==> src/rtl/logic_gates_pkg.sv <==
// logic_gates_pkg: shared constants and types for the gate-level logic library.
package logic_gates_pkg;
    localparam int LOW_CNT_W_DEFAULT = 16;
    typedef logic [LOW_CNT_W_DEFAULT-1:0] low_cnt_t;
endpackage

==> src/rtl/nand4_core.sv <==
// nand4_core: purely combinational four-input NAND.
module nand4_core (
    input  logic a,
    input  logic b,
    input  logic c,
    input  logic d,
    output logic y
);
    assign y = ~(a & b & c & d);
endmodule

==> src/rtl/four_input_nand_gate.sv <==
// four_input_nand_gate: combinational NAND4 plus a registered copy and a
// saturating count of clock cycles in which the NAND output was low.
module four_input_nand_gate
    import logic_gates_pkg::*;
#(
    parameter int CNT_W = $bits(low_cnt_t)
) (
    input  logic             clk,
    input  logic             rst,
    input  logic             a,
    input  logic             b,
    input  logic             c,
    input  logic             d,
    input  logic             clr,
    output logic             e,
    output logic             e_q,
    output logic [CNT_W-1:0] low_cnt
);
    logic             w_e;
    logic             r_e_q;
    logic [CNT_W-1:0] r_low_cnt;
    nand4_core u_core (
        .a(a),
        .b(b),
        .c(c),
        .d(d),
        .y(w_e)
    );
    // clr wins over increment; the count sticks at all-ones instead of wrapping
    always_ff @(posedge clk or posedge rst) begin
        if (rst) begin
            r_e_q     <= 1'b1;
            r_low_cnt <= '0;
        end else begin
            r_e_q <= w_e;
            if (clr)
                r_low_cnt <= '0;
            else if (!w_e && r_low_cnt != '1)
                r_low_cnt <= r_low_cnt + CNT_W'(1);
        end
    end
    assign e       = w_e;
    assign e_q     = r_e_q;
    assign low_cnt = r_low_cnt;
endmodule

==> config.mk <==
export PLATFORM = ihp-sg13g2
export DESIGN_NAME = four_input_nand_gate
export DESIGN_NICKNAME = d
export VERILOG_FILES = /design/src/rtl/logic_gates_pkg.sv /design/src/rtl/nand4_core.sv /design/src/rtl/four_input_nand_gate.sv
export SDC_FILE = /design/constraint.sdc
export NUM_CORES = 1
export LEC_CHECK = 0
export ABC_AREA = 1
export BUFFER_PORTS_ARGS = -buffer_cell sg13g2_buf_2
export CORE_MARGIN = 20
export CORE_UTILIZATION = 43
export DETAILED_ROUTE_END_ITERATION = 10
export GPL_TIMING_DRIVEN = 0
export PLACE_DENSITY = 0.7
export SLEW_MARGIN = 20
export SYNTH_ARGS = -nofsm -noshare
export SYNTH_HDL_FRONTEND = slang
export SYNTH_HIERARCHICAL = 1
export SYNTH_SLANG_ARGS = --single-unit
==> constraint.sdc <==
create_clock -name clk -period 4 [get_ports clk]
set_clock_uncertainty 0.15 [all_clocks]
set_input_delay 0 -clock clk [delete_from_list [all_inputs] [get_ports clk]]
set_output_delay 0 -clock clk [all_outputs]
set_load 0.05 [all_outputs]
==> results of run 1 <==
==> critical path, cell delays in order (launching register included) <==
cell and delay [ns]:
dfrbpq_1 0.25, nand2_2 0.09, nor3_2 0.14, nand4_1 0.23, nor3_2 0.19, nand4_1 0.26, nor3_2 0.17, nand3_1 0.15
nand2_2 0.11, nand2_2 0.11, buf_4 0.11, buf_1 0.15, nand2_1 0.06, nand2_1 0.05
==> metrics by stage <==
| step | hold slack [ns] | util (%) | area (sq um) | std cells |
|---|---|---|---|---|
| floorplan | -0.01958 | - | 1794 | 136 |
| global placement | 0.09195 | 51.73 | 2012 | 160 |
| detailed placement | 0.09432 | 53.03 | 2063 | 167 |
| CTS | 0.1388 | 56.72 | 2206 | 180 |
| global route | 0.1656 | 56.72 | 2206 | 180 |
| finish | 0.1458 | 56.72 | 2206 | 180 |
==> cell usage after synthesis <==
master	count
inv_2	1
buf_4	1
nand2_1	33
buf_2	1
nand4_1	3
nor2b_1	1
nand3_1	16
nor3_1	13
nand2_2	6
nor2_1	16
inv_1	19
dfrbpq_1	17
o21ai_1	1
a21oi_1	2
nor3_2	3
nor4_1	1
buf_1	2
==> how the worst max path moves through the flow <==
stage / startpoint / endpoint / slack, ns / cells after the start
after floorplan: low_cnt[0] / low_cnt[14] / 2.06 / 12
after global placement: low_cnt[0] / low_cnt[9] / 1.94 / 12
after detailed placement: low_cnt[0] / low_cnt[10] / 1.72 / 13
after CTS: low_cnt[0] / low_cnt[10] / 1.69 / 13
after global routing: low_cnt[0] / low_cnt[11] / 1.48 / 13
final: low_cnt[0] / low_cnt[11] / 1.67 / 13
==> metal layers <==
| layer | part of all wire, % | up-vias |
|---|---|---|
| Metal4 | 3.2 | 0 |
| Metal5 | 0 | - |
| Metal2 | 59 | 394 |
| Metal1 | - | 532 |
| Metal3 | 38 | 22 |
==> cells by family after synthesis <==
family | after synthesis | share of synthesized area (%)
and+or+nand+nor | 92 | 43.78
buffers and inverters | 24 | 8.291
AOI/OAI and AO/OA | 3 | 1.517
DFF | 17 | 46.41
==> power groups by stage <==
stage | Combinational [mW] | Clock (mW) | Sequential, mW
final | 0.0207 | 0.0645 | 0.231
after floorplan | 0.00868 | 0 | 0.236
after global routing | 0.0223 | 0.0729 | 0.230
after global placement | 0.0163 | 0 | 0.234
after CTS | 0.0207 | 0.0670 | 0.231
after detailed placement | 0.0180 | 0 | 0.234
==> cell type report <==
class	count	area [sq um]	area share, %
timing repair buffer	36	350.2	15.87
multi-input combinational	95	812.9	36.84
inverter	20	110.7	5.016
clock buffer	5	45.36	2.056
clock inverter	3	16.33	0.7401
buffer	4	38.10	1.727
sequential	17	832.8	37.75
==> flip-flops by register name (all words and copies together) (netlist names) <==
register,count
e_q,1
low_cnt,16
==> flow_summary.yaml, run 1 <==
route:
  viasPerCell: 5.267
  drt-total-wl_mm: 3.603
  first_iter_violations: 51
  ant_nets: 0
  wl_per_cell_um: 20.02
  dr_wl_metal4_um: 115
  vias: 948
  first_pass_iters: 4
  wl_metal2_mm: 2.111
  metal3_length_mm: 1.376
  route.detailed.drc: 0
synth:
  yosys-top-cells-area: "dfrbpq_1 46%, nand2_1 13%, nand3_1 8.1%, nor3_1 6.6%, nor2_1 6.5%"
  synth-seq-cells: 17
  ys_types: 17
  yosysSeqAreaShare_pct: 46.41
  postSynthCellCount: 136
  yosys_warnings: 4
  syn_nets: 143
  synth_top_area_cell: "dfrbpq_1"
  netlist_area_sq_um: 1794
  synth_top_area_share_pct: 46.41
  syn_area_per_cell_sq_um: 13.19
min_path:
  whs_path_depth: 5
  hp-start: "c"
  hold_end: "e"
  hold_path_class: "input port to primary output"
critical_path:
  reg2reg_from: "low_cnt[0]"
  r2r_cells: 13
  reg2reg_slack_ns: 1.67
  reg2reg_to: "low_cnt[11]"
  end_kind: "flop"
  startpoint_type: "flop"
  critical_path_arrival_ns: 2.25
  cp.required_ns: 3.92
  critPathKind: "flop to flop"
  cp_max_fo: 8
timing:
  setup_tns_ns: 0
  slew_headroom_pct: 90.25
  setup_violations: 0
  period_needed_ns: 2.325
  fin_crit_sh_pct: 58.13
  layout_setup_ws_ns: 1.675
  worst_slew_pin_slew_ns: 0.2444
  drv_slew: 0
  hold_viol: 0
  fmax_mhz: 430.1
  drv_fanout: 0
  rsz0062_at_grt: "false"
clocking:
  clock_latency_ns: 0.18
  clock_path_buffers: 2
  htreeDepth: 2
  cts_tree: "done"
  cts_resized: 0
  numCtsBuffers: 5
  clkSinkCount: 17
  clockRootBuffer: "buf_2"
  cts_setup_buffers: 0
  postCtsHoldBufs: 5
  clk_pin_slew_ns: 0.05
die:
  dieArea_sq_um: 10940
  die_x_um: 104.6
  die_h_um: 104.6
  tap_cells: 0
  core_area_sq_um: 3890
  rows: 16
  boundaryPins: 25
  initial_core_util_pct: 46.13
outcome:
  status: "finished clean"
layout:
  final_cell_mix: "33 x nand2_1, 30 x buf_2, 22 x inv_1"
  n_antenna_cell: 0
  final_common_cell: "nand2_1"
  drive_gt1_share_pct: 22.78
  nets: 186
  area_growth_syn_to_layout_pct: 22.95
  n_fill_cell: 233
global_routing:
  grt-ovfl-total: 0
  grt_max_degree: 9
  grtUsageTotal_pct: 4.948
  grt_pass1_vias: 932
  metal4_usage_pct: 0
  metal3_usage_pct: 6.865
  grt_pass1_wl_mm: 5.788
  top_usage_layer: "Metal2"
  antenna_found_initial: 0
  gr-usage-metal2_pct: 13.91
power_and_ir_drop:
  p_sw_uw: 51.14
  power.total_uw: 316.0
  p_comb_share_pct: 6.6
  p_int_uw: 264.7
  clkPwrFrac_pct: 20.4
  swShare_pct: 16.18
  power-per-cell-area_nw_per_um2: 143.2
  leakagePower_nw: 112.4
  pwr-share-seq_pct: 73.0
  vdd_drop_max_uv: 902.1
place:
  dp_hpwl_mm: 2.799
  port_buffers: 24
  pre_cts_ws_ns: 1.718
  gp_congestion: 0.4730
run:
  cap_viol_max_count: 0
(Power assumes the default switching activity.)
==> inputs of run 2 (changes only) <==
--- a/config.mk
+++ b/config.mk
@@ -5,11 +5,11 @@
 export SDC_FILE = /design/constraint.sdc
 export NUM_CORES = 1
 export LEC_CHECK = 0
-export ABC_AREA = 1
+export ABC_AREA = 0
 export BUFFER_PORTS_ARGS = -buffer_cell sg13g2_buf_2
-export CORE_MARGIN = 20
-export CORE_UTILIZATION = 43
+export CORE_AREA = 20 20 83 86
 export DETAILED_ROUTE_END_ITERATION = 10
+export DIE_AREA = 0 0 103 106
 export GPL_TIMING_DRIVEN = 0
 export PLACE_DENSITY = 0.7
 export SLEW_MARGIN = 20
==> constraint.sdc (replaced) <==
create_clock -name clk -period 2.3 [get_ports clk]
set_clock_uncertainty 0.15 [all_clocks]
set_input_delay 0 -clock clk [delete_from_list [all_inputs] [get_ports clk]]
set_output_delay 0 -clock clk [all_outputs]
set_load 0.05 [all_outputs]
==> run 2 against run 1 <==
Critical path depth is 5 lower. Register-to-register slack got worse by 0.79 ns. Clock-buffer cell count unchanged. Combinational power up 6%. Synthesized cell count is 26% lower. Largest cell class unchanged.
==> flow_summary.yaml, run 2 <==
route:
  first_pass_iters: 4
  route.detailed.drc: 0
  drt-total-wl_mm: 3.273
  vias: 824
  ant_nets: 0
  viasPerCell: 5.886
  first_iter_violations: 84
  wl_per_cell_um: 23.38
place:
  gp_congestion: 0.5063
  placed_area_sq_um: 1869
  port_buffers: 23
  dp_hpwl_mm: 2.543
  place_inst: 128
  pre_cts_ws_ns: 0.8622
synth:
  synth_top_area_cell: "dfrbpq_1"
  syn_area_per_cell_sq_um: 16.15
  ys_types: 20
  synth_ff_type: "dfrbpq_1"
  synth-seq-cells: 17
  synth_most_common_cell: "dfrbpq_1"
  postSynthCellCount: 101
  yosys-top-cells-area: "dfrbpq_1 51%, nor2_1 6.7%, mux2_1 5.6%, a21oi_1 5.0%, nor3_1 5.0%"
  yosysSeqAreaShare_pct: 51.06
  syn_nets: 108
  yosys_warnings: 4
  netlist_area_sq_um: 1631
  yosys-top-cells-count: "17 x dfrbpq_1, 15 x nor2_1, 12 x inv_1"
  synth_top_area_share_pct: 51.06
clocking:
  numCtsBuffers: 5
  clk_pin_slew_ns: 0.05
  clock_path_buffers: 2
  clkSinkCount: 17
  htreeDepth: 2
  clock_latency_ns: 0.19
  cts_tree: "done"
  cts_setup_buffers: 0
  clockRootBuffer: "buf_2"
die:
  core_area_sq_um: 3774
  die_x_um: 103
  rows: 16
  boundaryPins: 25
  dieArea_sq_um: 10920
  initial_core_util_pct: 43.22
  tap_cells: 0
  die_h_um: 106
critical_path:
  slowest_delay_ns: 0.34
  end_kind: "flop"
  crit_chain: "dlygate4sd3_1 -> buf_2 -> nand4_1 -> nand3b_1 -> buf_1 -> nor4_2 -> nand3_1 -> a221oi_1"
  cp.required_ns: 2.19
  cp_max_fo: 7
  cp_slowest_cell: "dlygate4sd3_1"
  startpoint_type: "input port"
  critical_path_arrival_ns: 1.43
  critPathKind: "input port to flop"
global_routing:
  grtUsageTotal_pct: 4.528
  grt_pass1_wl_mm: 5.306
  grt-ovfl-total: 0
  grt_pass1_vias: 871
  antenna_found_initial: 0
  grt_max_degree: 9
min_path:
  hold_path_class: "input port to primary output"
timing:
  drv_slew: 0
  setup_violations: 0
  slew_headroom_pct: 87.41
  setup_tns_ns: 0
  layout_setup_ws_ns: 0.7632
  period_needed_ns: 1.537
  drv_fanout: 0
  worst_slew_pin_slew_ns: 0.3158
  rsz0062_at_grt: "false"
  holdWs_ns: 0.1189
  hold_viol: 0
  fmax_mhz: 650.7
  fin_crit_sh_pct: 66.82
layout:
  finalInstanceArea_sq_um: 1996
  n_antenna_cell: 0
  fin_util_pct: 52.88
  n_fill_cell: 222
  drive_gt1_share_pct: 22.14
  final_cell_mix: "28 x buf_2, 17 x dfrbpq_1, 15 x inv_1, 15 x nor2_1"
  layoutNonFillerInstCount: 140
  area_growth_syn_to_layout_pct: 22.36
  nets: 146
  largest_reg_flops: 16
  final_common_cell: "buf_2"
power_and_ir_drop:
  power-per-cell-area_nw_per_um2: 268.2
  power.total_uw: 535.3
  leakagePower_nw: 117.7
  vdd_drop_max_uv: 2129
outcome:
  status: "finished clean"
run:
  cap_viol_max_count: 0
==> run 2: area by class of cell <==
class / count / area (sq um) / area share (%)
Multi-Input combinational cell: 68 / 696.7 / 34.91
Buffer: 4 / 36.29 / 1.818
Sequential cell: 17 / 832.8 / 41.73
Clock inverter: 3 / 16.33 / 0.8182
Inverter: 12 / 65.32 / 3.273
Clock buffer: 5 / 45.36 / 2.273
Timing Repair Buffer: 31 / 303.0 / 15.18
==> run 2: power breakdown <==
part           internal [mW]  total (mW)  switching [mW]
combinational        0.00886      0.0220          0.0132
sequential             0.398       0.399        0.000599
clock                 0.0471       0.114          0.0672
==> run 2: cell families after synthesis <==
group | after synthesis | share of synthesized area [%]
muxes | 5 | 5.562
AOI/OAI and AO/OA | 14 | 8.120
and+or+nand+nor | 49 | 29.03
DFF | 17 | 51.06
buffers and inverters | 16 | 6.229
==> run 2: worst max-delay path: cells and delay by family <==
| kind | cells | cell delay (ns) |
|---|---|---|
| buffers and inverters | 3 | 0.55 |
| and+or+nand+nor | 4 | 0.70 |
| AOI/OAI and AO/OA | 1 | 0.17 |
==> run 2: final timing paths <==
path,startpoint,end,slack (ns),cells after the start
min in group asynchronous,rst,low_cnt[9],0.28,3
worst min register to register,low_cnt[5],low_cnt[5],0.17,2
max in group asynchronous,rst,low_cnt[7],1.42,4
worst max-delay path,a,low_cnt[14],0.76,8
worst min-delay path,b,e,0.12,3
worst max register to register,low_cnt[10],low_cnt[14],0.88,4
==> run 2: layer usage <==
layer | vias to the layer above | global-route usage (%) | wire (um)
Metal1 | 444 | - | -
Metal2 | 352 | 12.32 | 1797
Metal3 | 28 | 6.616 | 1352
Metal4 | 0 | 0.04598 | 123
Metal5 | - | 0 | 0
==> run 2: repair_timing <==
action,4_1_cts,5_1_grt
gates resized for setup,0,0
hold endpoints to repair,5,0
hold buffers,4,0
==> inputs of run 3 (changes only) <==
--- a/config.mk
+++ b/config.mk
@@ -11,7 +11,7 @@
 export DETAILED_ROUTE_END_ITERATION = 10
 export DIE_AREA = 0 0 103 106
 export GPL_TIMING_DRIVEN = 0
-export PLACE_DENSITY = 0.7
+export PLACE_DENSITY = 0.72
 export SLEW_MARGIN = 20
 export SYNTH_ARGS = -nofsm -noshare
 export SYNTH_HDL_FRONTEND = slang
==> constraint.sdc (replaced) <==
create_clock -name clk -period 1.4 [get_ports clk]
set_clock_uncertainty 0.15 [all_clocks]
set_input_delay 0 -clock clk [delete_from_list [all_inputs] [get_ports clk]]
set_output_delay 0 -clock clk [all_outputs]
set_load 0.05 [all_outputs]
==> run 3 against run 2 <==
Worst setup slack worse by 0.64 ns. Global-route usage up 0.76 points. Largest power group unchanged. First-iteration DRC count down 24%. Critical path depth down 2. Clock-buffer cell count unchanged. Sequential power up 64%. Cell area up 6.7%. Via count up 7.9%. Hold slack better by 0.011 ns. Routed wire length up 14%. Die area unchanged. Combinational power up 70%.
==> flow_summary.yaml, run 3 (synthesis gave the netlist of run 2 again) <==
power_and_ir_drop:
  vdd_drop_max_uv: 1921
  leakagePower_nw: 113.6
  power-per-cell-area_nw_per_um2: 416.9
clocking:
  clock_path_buffers: 2
  cts_tree: "done"
  clkSinkCount: 17
  clk_pin_slew_ns: 0.05
  numCtsBuffers: 5
  htreeDepth: 2
  clock_latency_ns: 0.20
  clockRootBuffer: "buf_2"
die:
  initial_core_util_pct: 43.22
  rows: 16
  boundaryPins: 25
  dieArea_sq_um: 10920
  tap_cells: 0
  die_x_um: 103
  die_h_um: 106
  core_area_sq_um: 3774
timing:
  period_needed_ns: 1.281
  hold_viol: 0
  drv_slew: 0
  fmax_mhz: 780.4
  rsz0062_at_grt: "false"
  drv_fanout: 0
  holdWs_ns: 0.1302
  fin_crit_sh_pct: 91.53
  slew_headroom_pct: 90.89
  worst_slew_pin_slew_ns: 0.2284
  setup_violations: 0
critical_path:
  critPathKind: "flop to flop"
  cp_max_fo: 5
  critical_path_arrival_ns: 1.21
  startpoint_type: "flop"
  end_kind: "flop"
  cp.required_ns: 1.33
global_routing:
  grt-ovfl-total: 0
  grt_max_degree: 9
  grtUsageTotal_pct: 5.289
  grt_pass1_wl_mm: 6.156
  grt_pass1_vias: 916
  antenna_found_initial: 0
outcome:
  status: "finished clean"
route:
  route.detailed.drc: 0
  drt-total-wl_mm: 3.741
  ant_nets: 0
  wl_per_cell_um: 25.28
  vias: 889
  viasPerCell: 6.007
  first_iter_violations: 64
  first_pass_iters: 4
place:
  port_buffers: 23
  place_inst: 128
  dp_hpwl_mm: 2.780
  gp_congestion: 0.5183
layout:
  n_antenna_cell: 0
  drive_gt1_share_pct: 29.05
  fin_util_pct: 56.44
  final_common_cell: "buf_2"
  final_cell_mix: "31 x buf_2, 17 x dfrbpq_1, 15 x inv_1"
  largest_reg_flops: 16
  area_growth_syn_to_layout_pct: 30.59
  layoutNonFillerInstCount: 148
  nets: 154
  n_fill_cell: 211
run:
  cap_viol_max_count: 0
min_path:
  hold_path_class: "input port to primary output"
-- run 3: cell count changes in the layout (fill, tap and decap cells not counted), moves of 2 or more --
cell / change
buf_1: +2
buf_4: +2
nor3_2: +2
nor3_1: -2
buf_2: +3
nor4_1: -2
nor4_2: +2
-- run 3: report_power, final --
group | switching (mW) | internal (mW) | total [mW]
logic | 0.0222 | 0.0153 | 0.0375
clock network | 0.118 | 0.0774 | 0.196
registers | 0.00108 | 0.654 | 0.655
-- run 3: timing repair --
action / in CTS / in global routing
pin swaps: 1 / 3
endpoints found under the setup margin: 8 / 14
hold buffers: 5 / 0
endpoints found under the hold margin: 6 / 0
cloned: 0 / 0
resized for setup: 0 / 3
setup buffers: 2 / 5
-- run 3: worst max-delay path: stages, from the launching register on --
cell	delay, ns
dfrbpq_1	0.23
nand4_1	0.15
buf_2	0.13
buf_1	0.08
nor4_2	0.20
nor2_1	0.10
mux2_1	0.14
-- run 3: per-stage QoR --
stage / setup slack (ns) / cell area [sq um] / setup TNS [ns] / total power, mW
floorplan: -0.1931 / 1662 / -1.265 / 0.6829
global placement: 0.02557 / 1871 / 0 / 0.6933
detailed placement: -0.02777 / 1900 / -0.1316 / 0.6975
CTS: -0.06130 / 2059 / -0.3474 / 0.8917
global route: 0.01806 / 2130 / 0 / 0.9133
finish: 0.1186 / 2130 / 0 / 0.8881
-- run 3: layout make-up --
class                   count  area [sq um]  area share (%)
flip-flops and latches     17         832.8           39.10
multi-input cells          68         743.9           34.92
repair buffers             39         388.3           18.23
inverters                  12         65.32           3.066
clock buffers               5         45.36           2.129
plain buffers               4         38.10           1.789
clock inverters             3         16.33          0.7666
-- run 3: per-layer routing --
layer / vias to the layer above / track usage (%) / wire, um
Metal4: 4 / 0 / 102
Metal1: 460 / - / -
Metal2: 402 / 14.48 / 2015
Metal5: - / 0 / 22
Metal3: 23 / 7.702 / 1600
-- run 3: worst paths after layout --
| path | endpoint | start | depth (start not counted) | slack, ns |
|---|---|---|---|---|
| max | low_cnt[2] | low_cnt[8] | 6 | 0.12 |
| min | e | d | 3 | 0.13 |
| max reg2reg | low_cnt[2] | low_cnt[8] | 6 | 0.12 |
| min reg2reg | low_cnt[5] | low_cnt[5] | 2 | 0.16 |
| max in group asynchronous | low_cnt[7] | rst | 5 | 0.24 |
| min in group asynchronous | low_cnt[9] | rst | 3 | 0.29 |
